## config.mk

```make
export PLATFORM = ihp-sg13g2
export DESIGN_NAME = pe_context_sequencer
export DESIGN_NICKNAME = d
export VERILOG_FILES = /design/src/rtl/pe_context_sequencer.sv
export SDC_FILE = /design/constraint.sdc
export NUM_CORES = 1
export LEC_CHECK = 0
export ABC_AREA = 1
export BUFFER_PORTS_ARGS = -buffer_cell sg13g2_buf_2
export CORE_MARGIN = 20
export CORE_UTILIZATION = 61
export DETAILED_ROUTE_END_ITERATION = 8
export PLACE_DENSITY = 0.91
export SYNTH_ARGS = -nofsm -noshare
export SYNTH_HDL_FRONTEND = slang
export SYNTH_SLANG_ARGS = --single-unit
```

## constraint.sdc

```tcl
create_clock -name clk -period 2.1 [get_ports clk]
set_input_delay 0.42 -clock clk [delete_from_list [all_inputs] [get_ports clk]]
set_output_delay 0.42 -clock clk [all_outputs]
set_load 0.05 [all_outputs]
```

## src/rtl/pe_context_sequencer.sv

```systemverilog
// pe_context_sequencer: steps NUM_CTX config words modulo ii for num_iter iterations, feeding the PE ALU
module pe_context_sequencer #(
  parameter int NUM_CTX = 16,
  parameter int CTX_AW = 4,
  parameter int CFG_W = 48,
  parameter int ITER_W = 16
) (
  input  logic              clk,
  input  logic              reset,
  input  logic              cfg_we,
  input  logic [CTX_AW-1:0] cfg_addr,
  input  logic [CFG_W-1:0]  cfg_data,
  input  logic              start,
  input  logic [CTX_AW:0]   ii,
  input  logic [ITER_W-1:0] num_iter,
  input  logic              stall,
  input  logic              abort,
  output logic [5:0]        alu_operation,
  output logic [1:0]        rhs_sel,
  output logic [1:0]        lhs_sel,
  output logic              res_we,
  output logic [31:0]       const_out,
  output logic [CTX_AW-1:0] ctx_ptr,
  output logic              issue_valid,
  output logic              busy,
  output logic              done,
  output logic              cfg_err
);
  typedef enum logic [1:0] {IDLE, RUN, DONE} state_t;
  state_t state, state_n;
  logic [CFG_W-1:0] mem [NUM_CTX];
  logic [CFG_W-1:0] word;
  logic [CTX_AW-1:0] ptr;
  logic [ITER_W-1:0] iter, num_iter_l;
  logic [CTX_AW:0] ii_l;
  logic addr_ok, start_ok, go, adv, clr, last_slot, last_iter, err_n, unused_rsvd;
  assign word = mem[ptr];
  assign unused_rsvd = ^word[15:11];
  assign addr_ok = {1'b0, cfg_addr} < (CTX_AW+1)'(NUM_CTX);
  assign start_ok = ii != '0 && ii <= (CTX_AW+1)'(NUM_CTX) && num_iter != '0;
  assign go = state == IDLE && start && start_ok;
  assign adv = state == RUN && !abort && !stall;
  assign clr = state != IDLE && abort;
  assign last_slot = {1'b0, ptr} == ii_l - (CTX_AW+1)'(1);
  assign last_iter = iter == num_iter_l - ITER_W'(1);
  assign busy = state != IDLE;
  assign done = state == DONE;
  always_comb begin
    state_n = state;
    err_n = 1'b0;
    state_n = state == IDLE ? (go ? RUN : IDLE) :
              state == RUN  ? (abort ? IDLE : adv && last_slot && last_iter ? DONE : RUN) : IDLE;
    err_n = state == IDLE ? (cfg_we && !addr_ok) || (start && !start_ok) : cfg_we;
  end
  always_ff @(posedge clk) begin
    if (reset)
      state <= IDLE;
    else
      state <= state_n;
  end
  always_ff @(posedge clk) begin
    if (cfg_we && state == IDLE && addr_ok)
      mem[cfg_addr] <= cfg_data;
  end
  always_ff @(posedge clk) begin
    if (reset) begin
      ptr <= '0;
      iter <= '0;
      ii_l <= '0;
      num_iter_l <= '0;
      cfg_err <= 1'b0;
    end else begin
      cfg_err <= err_n;
      if (go) begin
        ii_l <= ii;
        num_iter_l <= num_iter;
        ptr <= '0;
        iter <= '0;
      end else if (adv) begin
        ptr <= last_slot ? '0 : ptr + 1'b1;
        if (last_slot && !last_iter)
          iter <= iter + 1'b1;
      end
    end
  end
  // a stalled or finishing cycle shows a nop but keeps the operand selects of the last issue
  always_ff @(posedge clk) begin
    if (reset || clr) begin
      alu_operation <= '0;
      rhs_sel <= '0;
      lhs_sel <= '0;
      res_we <= 1'b0;
      const_out <= '0;
      ctx_ptr <= '0;
      issue_valid <= 1'b0;
    end else if (adv) begin
      alu_operation <= word[5:0];
      rhs_sel <= word[7:6];
      lhs_sel <= word[9:8];
      res_we <= word[10];
      const_out <= word[47:16];
      ctx_ptr <= ptr;
      issue_valid <= 1'b1;
    end else if (state != IDLE) begin
      alu_operation <= '0;
      issue_valid <= 1'b0;
    end
  end
endmodule

```

==> results of run 1 <==
## power groups by stage
stage	logic, W	clock network, W	registers, W
final	0.00388	0.0135	0.0252
after global routing	0.00428	0.0140	0.0254
after CTS	0.00369	0.0134	0.0252
after detailed placement	0.00341	0	0.0252
after global placement	0.00316	0	0.0251
after floorplan	0.00261	0	0.0248
## final timing paths
| check | endpoint | slack [ns] | depth (start not counted) |
|---|---|---|---|
| max | iter[7] | -0.19 | 18 |
| min | cfg_err | 0.25 | 2 |
| max reg2reg | iter[7] | -0.19 | 18 |
| min reg2reg | mem[4][26] | 0.29 | 2 |
## registers in the layout, indices dropped and copies added (netlist names), named ones only
signal	count
num_iter_l	16
issue_valid	1
const_out	32
ii_l	5
res_we	1
iter	16
state	2
lhs_sel	2
alu_operation	6
ptr	4
ctx_ptr	4
mem	688
rhs_sel	2
cfg_err	1
## Yosys cell counts
cell      number  area, µm²
nor2b_2        1       12.7
nand2_1      847       6150
inv_1        288       1570
dfrbpq_1     784      38400
nand3b_1       7       88.9
nor3_1         4       36.3
buf_4          5       72.6
nor4_1         5       54.4
and2_1         7       63.5
xnor2_1       28        406
a22oi_1       30        325
buf_16         1       45.4
mux2_1         3       54.4
nor3_2         2       32.7
nand3_1      247       2240
a21oi_1      375       3400
a21oi_2       10        145
xor2_1         7        102
o21ai_1      987       8950
buf_2          7       63.5
nor2_2         6       65.3
inv_2          1       7.26
buf_1        381       2770
nor2_1        48        348
nand2b_1     168       1520
and3_1         1       12.7
a21o_1        26        330
nand4_1        6       65.3
tiehi          1       7.26
nor2b_1       16        145
nand2_2       12        131
buf_8          2       47.2
## repair_timing
item / in CTS / in global routing
setup buffers: 6 / 17
endpoints found under the hold margin: 0 / 0
resized for setup: 14 / 13
pin swaps: 6 / 17
endpoints found under the setup margin: 17 / 20
## logic make-up (layout without fill, tap and decap cells)
family | Yosys count | count (layout) | synth area share
xor gates and xnor gates | 35 | 35 | 0.00751
AOI/OAI and AO/OA | 1428 | 1428 | 0.194
muxes | 3 | 3 | 0.000804
other | 1 | 784 | 0.000107
and+or+nand+nor | 1377 | 1377 | 0.162
buffers and inverters | 685 | 1195 | 0.0675
DFF | 784 | 784 | 0.568
## layout by cell type, fill, tap and decap left out, types with 3 or more instances in the layout
cell and count:
a21o_1 26, a21oi_1 372, a21oi_2 13, a22oi_1 30
and2_1 7, buf_1 529, buf_16 129, buf_2 195
buf_4 37, buf_8 16, dfrbpq_1 782, inv_1 285
inv_2 4, mux2_1 3, nand2_1 842, nand2_2 17
nand2b_1 168, nand3_1 247, nand3b_1 7, nand4_1 6
nor2_1 45, nor2_2 9, nor2b_1 15, nor3_1 4
nor4_1 5, o21ai_1 987, tiehi 784, xnor2_1 28
xor2_1 7
## stage by stage
step           utilization  instances  total power [W]  setup WS, ns
2_1_floorplan            -       5096           0.0275         0.262
3_3_place_gp         0.701       5454           0.0282        0.0373
3_5_place_dp         0.701       5454           0.0286       -0.0418
4_1_cts              0.755       5589           0.0423       0.00187
5_1_grt              0.757       5606           0.0436        -0.337
6_report             0.757       5606           0.0426        -0.186
## layer usage
layer   global-route usage  part of all wire  vias up
Metal1                   -                 -    16700
Metal2               0.399              0.47    17100
Metal3               0.215              0.39     3209
Metal4              0.0296              0.14       66
Metal5            0.000123            0.0025        -
## area by class of cell
cell class / count / area [µm²] / share of cell area
repair buffers: 777 / 6520 / 0.0788
clock buffers: 129 / 5850 / 0.0707
inverters: 289 / 1580 / 0.0191
tie cells: 784 / 5690 / 0.0687
multi-input cells: 2843 / 24700 / 0.299
flip-flops and latches: 784 / 38400 / 0.464
==> run_results.csv, run 1 <==
group,metric,value,unit
synth,seq_area_frac_synth,0.568,
detailed_routing,wire_per_inst,30.8,µm
synth,ys_types,32,
power_and_ir_drop,p_seq_frac,0.591,
setup_path,cpPeakStageDelay,0.20,ns
layout,n_fill_cell,3952,
clocking,cts_made_buffers,115,
setup_path,worstSetupPathType,"reg2reg",
sta,min_period,2.29,ns
sta,fin_crit_sh,1.09,
power_and_ir_drop,leakage,2350,nW
power_and_ir_drop,p_sw_frac,0.191,
global_route,grt_pass1_vias,34500,
power_and_ir_drop,power.density,515,nW/µm²
layout,diodes,0,
synth,synth_cells,4313,
sta,tightest_slew,0.507,ns
detailed_routing,wl_metal2,81.3,mm
floorplanning,core.rowCount,87,
detailed_routing,routed-wl-metal4,23.9,mm
setup_path,critPathBufInv,5,
power_and_ir_drop,comb_power_share,0.091,
power_and_ir_drop,p_sw,0.00816,W
run_status,outcome,"finished, violations left",
min_path,hold_class,"in2reg",
global_route,grt_pass1_wl,256,mm
sta,drv_fanout,1,
detailed_routing,viasPerCell,6.62,
placed_design,placed_area,76700,µm²
min_path,worst_hold_startpoint,"reset",
sta,setup_tns,-2.85,ns
setup_path,cp-startpoint,"num_iter_l[0]",
layout,layout-drive-gt1-share,0.0760,
detailed_routing,drtAntennaViolNets,0,
detailed_routing,wl,172,mm
detailed_routing,wl_metal3,66.9,mm
placed_design,gp_congestion,0.475,
floorplanning,die_y,373,µm
sta,rsz0062_at_grt,"true",
floorplanning,start_util,0.619,
floorplanning,die_area,139000,µm²
synth,ys_ff_latch,784,
detailed_routing,drtPass1Iterations,5,
synth,syn_area,67700,µm²
setup_path,cp-end-kind,"register",
setup_path,critPathMaxFanout,7,
setup_path,crit_top_cell,"nand3_1",
clocking,cts_root_buf,"buf_16",
global_route,grt_overflow,0,
floorplanning,tap_cells,0,
sta,slew_viol_final,0,
setup_path,r2r-start,"num_iter_l[0]",
layout,finalInstanceArea,82800,µm²
floorplanning,core-area,109000,µm²
detailed_routing,num_vias,37100,
run,maxCapViolations,0,
setup_path,cp-start-kind,"register",
placed_design,hpwl,110,mm
layout,syn2layout_area_growth,22.3,%
floorplanning,io_pins,130,
detailed_routing,drc_errors,0,
clocking,clkTransAtPathRegs,0.03,ns
floorplanning,fp.dieW,373,µm
sta,slew_headroom,0.798,
power_and_ir_drop,intPower,0.0345,W
run_status,violations,"fanout limit, setup timing",
global_route,antenna_found_initial,0,
setup_path,crit_path_top_delay_cell,"dfrbpq_2",
sta,skew,0.0119,ns
sta,finalHoldViolCount,0,
clocking,clock_sinks,784,
clocking,cts.htree.levels,4,
sta,timing.fmax,0.437,GHz
sta,fin_ws,-0.186,ns
synth,synth_area_per_cell,15.7,µm²
layout,nets,5673,
global_route,grtUsageTotal,0.156,
detailed_routing,initialDrtViolationCount,3633,
clocking,clk_latency,0.36,ns
synth,yosysWarnings,1,
setup_path,cp.required,2.33,ns
sta,setup_viol,18,
sta,hold_slack,0.246,ns
setup_path,cp_cell_sequence,"nor2_2 > nand3_1 > buf_2 > nor3_2 > nand3_1 > buf_4 > buf_1 > nor3_2 > nand3_1 > nand2_1 > nand2_1 > xnor2_1 > nor2b_2 > nand3_1 > buf_2 > buf_4 > nand3_1 > a21oi_2",
clocking,ctsHoldBuffers,0,
clocking,cts_tree,"built",
setup_path,worstPathArrival,2.51,ns
global_route,grt_max_degree,17,
clocking,clk_path_buf_depth,3,
power_and_ir_drop,peakVddDrop,13.8,mV
placed_design,port_buffers,124,
setup_path,cpLargestDelayFamily,"simple AND/OR/NAND/NOR gates",
power_and_ir_drop,pwr-share-clk,0.318,
Note: power is estimated with default switching activity, not from simulation.
==> run 2: changes to the inputs <==
Settings changed: CTS_BUF_LIST from default to sg13g2_buf_4 sg13g2_buf_8 sg13g2_buf_16, RECOVER_POWER from default to 50.
==> run_results.csv, run 2 (synthesis gave the netlist of run 1 again) <==
group,metric,value,unit
setup_path,cp-start-kind,"register",
placed_design,dp_slack,-0.0418,ns
global_route,grt_pass1_vias,34500,
setup_path,r2r-start,"num_iter_l[0]",
setup_path,worstPathArrival,2.48,ns
detailed_routing,viasPerCell,6.63,
power_and_ir_drop,peakVddDrop,14.4,mV
layout,top_regs,"mem (688), const_out (32)",
run,maxCapViolations,0,
min_path,worst_hold_startpoint,"reset",
clocking,cts_made_buffers,115,
sta,fin_ws,-0.159,ns
global_route,grt_max_degree,17,
setup_path,cp.required,2.32,ns
clocking,ctsHoldBuffers,0,
global_route,grt_overflow,0,
floorplanning,tap_cells,0,
setup_path,cp-end-kind,"register",
clocking,cts_tree,"built",
power_and_ir_drop,leakage,2350,nW
setup_path,worstSetupPathType,"reg2reg",
floorplanning,core.rowCount,87,
run_status,outcome,"finished, violations left",
clocking,clk_path_buf_depth,3,
sta,slew_viol_final,0,
setup_path,cp-startpoint,"num_iter_l[0]",
sta,fin_crit_sh,1.08,
sta,rsz0062_at_grt,"true",
layout,nets,5673,
floorplanning,core-area,109000,µm²
sta,slew_headroom,0.803,
placed_design,port_buffers,124,
sta,finalHoldViolCount,0,
floorplanning,die_area,139000,µm²
layout,layout_commonest_cell,"o21ai_1",
floorplanning,fp.dieW,373,µm
min_path,hold_class,"in2reg",
sta,setup_tns,-3.60,ns
placed_design,gp_congestion,0.475,
global_route,antenna_found_initial,0,
floorplanning,io_pins,130,
layout,syn2layout_area_growth,21.7,%
sta,min_period,2.26,ns
global_route,grtUsageTotal,0.156,
sta,skew,0.0131,ns
floorplanning,start_util,0.619,
power_and_ir_drop,power.density,517,nW/µm²
detailed_routing,num_vias,37200,
layout,layout-drive-gt1-share,0.0567,
clocking,cts.htree.levels,4,
setup_path,critPathMaxFanout,8,
global_route,grt_pass1_wl,256,mm
sta,setup_viol,47,
layout,largest-register,"mem",
clocking,clk_latency,0.36,ns
sta,timing.fmax,0.443,GHz
layout,diodes,0,
layout,largest_reg_flops,688,
clocking,clock_sinks,784,
detailed_routing,drtAntennaViolNets,0,
clocking,clkTransAtPathRegs,0.03,ns
detailed_routing,wl,173,mm
clocking,cts_root_buf,"buf_16",
floorplanning,die_y,373,µm
detailed_routing,drtPass1Iterations,7,
detailed_routing,wire_per_inst,30.8,µm
detailed_routing,initialDrtViolationCount,3508,
run_status,violations,"fanout limit, setup timing",
sta,tightest_slew,0.494,ns
sta,drv_fanout,1,
detailed_routing,drc_errors,0,
layout,final_cell_mix,"o21ai_1 (987), nand2_1 (842), tiehi (784)",
placed_design,hpwl,110,mm
sta,hold_slack,0.241,ns
run 2: layout make-up:
class	count	area, µm²
tie cells	784	5690
repair buffers	777	6080
inverters	289	1580
clock buffers	129	5850
fillers	4034	27000
multi-input cells	2843	24700
flip-flops and latches	784	38400
run 2: per-stage QoR:
stage	cells	utilization	area (µm²)	total power [W]
after floorplan	5096	-	73400	0.0275
after CTS	5589	0.755	82600	0.0423
after global routing	5606	0.753	82300	0.0436
after detailed placement	5454	0.701	76700	0.0286
after global placement	5454	0.701	76700	0.0282
final	5606	0.753	82300	0.0426
run 2: repair_timing:
item / CTS / global route
endpoints found under the hold margin: 0 / 0
resized for setup: 14 / 13
pin swaps: 6 / 17
setup endpoints to repair: 17 / 20
setup buffers: 6 / 17
run 2: path summary, 6_finish.rpt:
| path | cells after the start | end | slack, ns |
|---|---|---|---|
| setup / recovery | 18 | iter[4] | -0.16 |
| hold / removal | 2 | cfg_err | 0.24 |
| setup reg to reg | 18 | iter[4] | -0.16 |
| hold reg to reg | 2 | mem[4][26] | 0.29 |
run 2: where the power goes:
part | total (W) | switching (W) | internal [W]
clock network | 0.0135 | 0.00464 | 0.00890
logic | 0.00386 | 0.00236 | 0.00150
registers | 0.0252 | 0.00116 | 0.0240
run 2: layer usage:
| metal | GRT usage | routed length [µm] | vias up | part of all wire |
|---|---|---|---|---|
| Metal1 | - | - | 16700 | - |
| Metal2 | 0.399 | 80900 | 17100 | 0.47 |
| Metal3 | 0.215 | 66800 | 3240 | 0.39 |
| Metal4 | 0.0296 | 24300 | 85 | 0.14 |
| Metal5 | 0.000123 | 610 | - | 0.0035 |
run 2: worst max-delay path, stage by stage (launching register included):
cell      delay [ns]
dfrbpq_2        0.20
nor2_2          0.10
nand3_1         0.16
buf_2           0.13
nor3_2          0.11
nand3_1         0.10
buf_4           0.10
buf_1           0.08
nor3_2          0.11
nand3_1         0.16
nand2_1         0.08
nand2_1         0.07
xnor2_1         0.08
nor2b_2         0.13
nand3_1         0.16
nand2_2         0.10
buf_8           0.11
nand2_1         0.06
a21oi_1         0.09
==> run 3: changes to the inputs <==
Settings changed: TNS_END_PERCENT from default to 10.
==> run_results.csv, run 3 (synthesis gave the netlist of run 1 again) <==
group,metric,value,unit
floorplanning,io_pins,130,
layout,syn2layout_area_growth,21.7,%
sta,setup_tns,-3.46,ns
clocking,ctsHoldBuffers,0,
sta,fin_ws,-0.246,ns
clocking,clock_sinks,784,
clocking,cts.htree.levels,4,
setup_path,cp.required,2.32,ns
sta,fin_crit_sh,1.12,
setup_path,cp-start-kind,"register",
setup_path,worstSetupPathType,"reg2reg",
setup_path,worstPathArrival,2.57,ns
detailed_routing,routed-wl-metal4,24.4,mm
sta,finalHoldViolCount,0,
detailed_routing,wl_metal3,67.0,mm
setup_path,critPathMaxFanout,8,
clocking,cts_made_buffers,115,
detailed_routing,wire_per_inst,31.0,µm
floorplanning,die_y,373,µm
placed_design,dp_slack,-0.0418,ns
layout,nets,5668,
sta,rsz0062_at_grt,"true",
detailed_routing,drtAntennaViolNets,0,
detailed_routing,drtPass1Iterations,5,
layout,fin_util,0.753,
sta,skew,0.0120,ns
detailed_routing,num_vias,37300,
floorplanning,core-area,109000,µm²
power_and_ir_drop,power,0.0426,W
detailed_routing,viasPerCell,6.66,
clocking,cts_root_buf,"buf_16",
global_route,grt_pass1_wl,256,mm
layout,diodes,0,
detailed_routing,wl,174,mm
clocking,clkTransAtPathRegs,0.03,ns
power_and_ir_drop,leakage,2360,nW
run,maxCapViolations,0,
clocking,cts_tree,"built",
global_route,grtUsageTotal,0.155,
setup_path,cp-end-kind,"register",
layout,largest_reg_flops,688,
sta,setup_viol,22,
layout,layout_commonest_cell,"o21ai_1",
sta,slew_headroom,0.811,
layout,finalInstanceArea,82300,µm²
global_route,antenna_found_initial,0,
layout,final_cell_mix,"o21ai_1 (987), nand2_1 (842), tiehi (784)",
floorplanning,start_util,0.619,
detailed_routing,drc_errors,0,
sta,timing.fmax,0.426,GHz
layout,largest-register,"mem",
placed_design,gp_congestion,0.475,
floorplanning,die_area,139000,µm²
power_and_ir_drop,power.density,518,nW/µm²
sta,slew_viol_final,0,
global_route,grt_max_degree,17,
floorplanning,core.rowCount,87,
layout,top_regs,"mem (688), const_out (32)",
sta,min_period,2.35,ns
run_status,outcome,"finished, violations left",
global_route,grt_pass1_vias,34500,
detailed_routing,wl_metal2,81.8,mm
global_route,grt_overflow,0,
layout,layout-drive-gt1-share,0.0568,
placed_design,port_buffers,124,
placed_design,hpwl,110,mm
power_and_ir_drop,peakVddDrop,15.1,mV
clocking,clk_path_buf_depth,3,
sta,drv_fanout,1,
min_path,hold_class,"in2reg",
placed_design,placed_area,76700,µm²
sta,tightest_slew,0.473,ns
floorplanning,tap_cells,0,
run_status,violations,"fanout limit, setup timing",
clocking,clk_latency,0.36,ns
detailed_routing,initialDrtViolationCount,3727,
floorplanning,fp.dieW,373,µm
## run 3: changes by cell type in the layout (fill, tap and decap cells not counted), sizes merged
cell	before	now
buf	906	901
## run 3: final timing paths
check                      from    endpoint  slack [ns]  depth (start not counted)
setup / recovery  num_iter_l[0]     iter[3]       -0.25                         18
hold / removal            reset     cfg_err        0.24                          2
setup reg to reg  num_iter_l[0]     iter[3]       -0.25                         18
hold reg to reg      mem[1][39]  mem[1][39]        0.29                          2
## run 3: metal layers
layer   GRT usage  share of wire  vias to the layer above
Metal3      0.215           0.39                     3299
Metal1          -              -                    16700
Metal2      0.398           0.47                    17200
Metal5   0.000123         0.0037                        -
Metal4     0.0291           0.14                       86
## run 3: metrics by stage
stage / cells / hold slack [ns]
after floorplan: 5096 / 0.266
after global placement: 5454 / 0.274
after detailed placement: 5454 / 0.279
after CTS: 5588 / 0.163
after global routing: 5601 / 0.166
final: 5601 / 0.236
## run 3: power by group
| group | total (W) | internal, W | switching (W) |
|---|---|---|---|
| sequential | 0.0252 | 0.0240 | 0.00117 |
| combinational | 0.00387 | 0.00150 | 0.00237 |
| clock | 0.0136 | 0.00890 | 0.00465 |
| total | 0.0426 | 0.0344 | 0.00819 |
## run 3: area by class of cell
class,instances,area (µm²)
Clock buffer,129,5850
Fill cell,4031,27100
Inverter,289,1580
Multi-Input combinational cell,2843,24700
Sequential cell,784,38400
Tie cell,784,5690
Timing Repair Buffer,772,6070
## run 3: what timing repair did
| action | 4_1_cts | 5_1_grt |
|---|---|---|
| pin swaps | 5 | 23 |
| resized for setup | 14 | 14 |
| setup buffers | 5 | 13 |
| endpoints found under the setup margin | 17 | 20 |
## run 3: worst max-delay path, stage by stage (launching register included)
cell,delay [ns]
dfrbpq_2,0.20
nor2_2,0.10
nand3_1,0.16
buf_2,0.13
nor3_2,0.13
nand3_1,0.10
buf_4,0.11
nor2_2,0.06
nand3_1,0.12
nor2_2,0.10
nand3_1,0.17
a21oi_1,0.14
nand2_1,0.10
nand2_2,0.05
nand3_1,0.15
buf_2,0.14
buf_8,0.09
nand3_1,0.06
a21oi_1,0.10
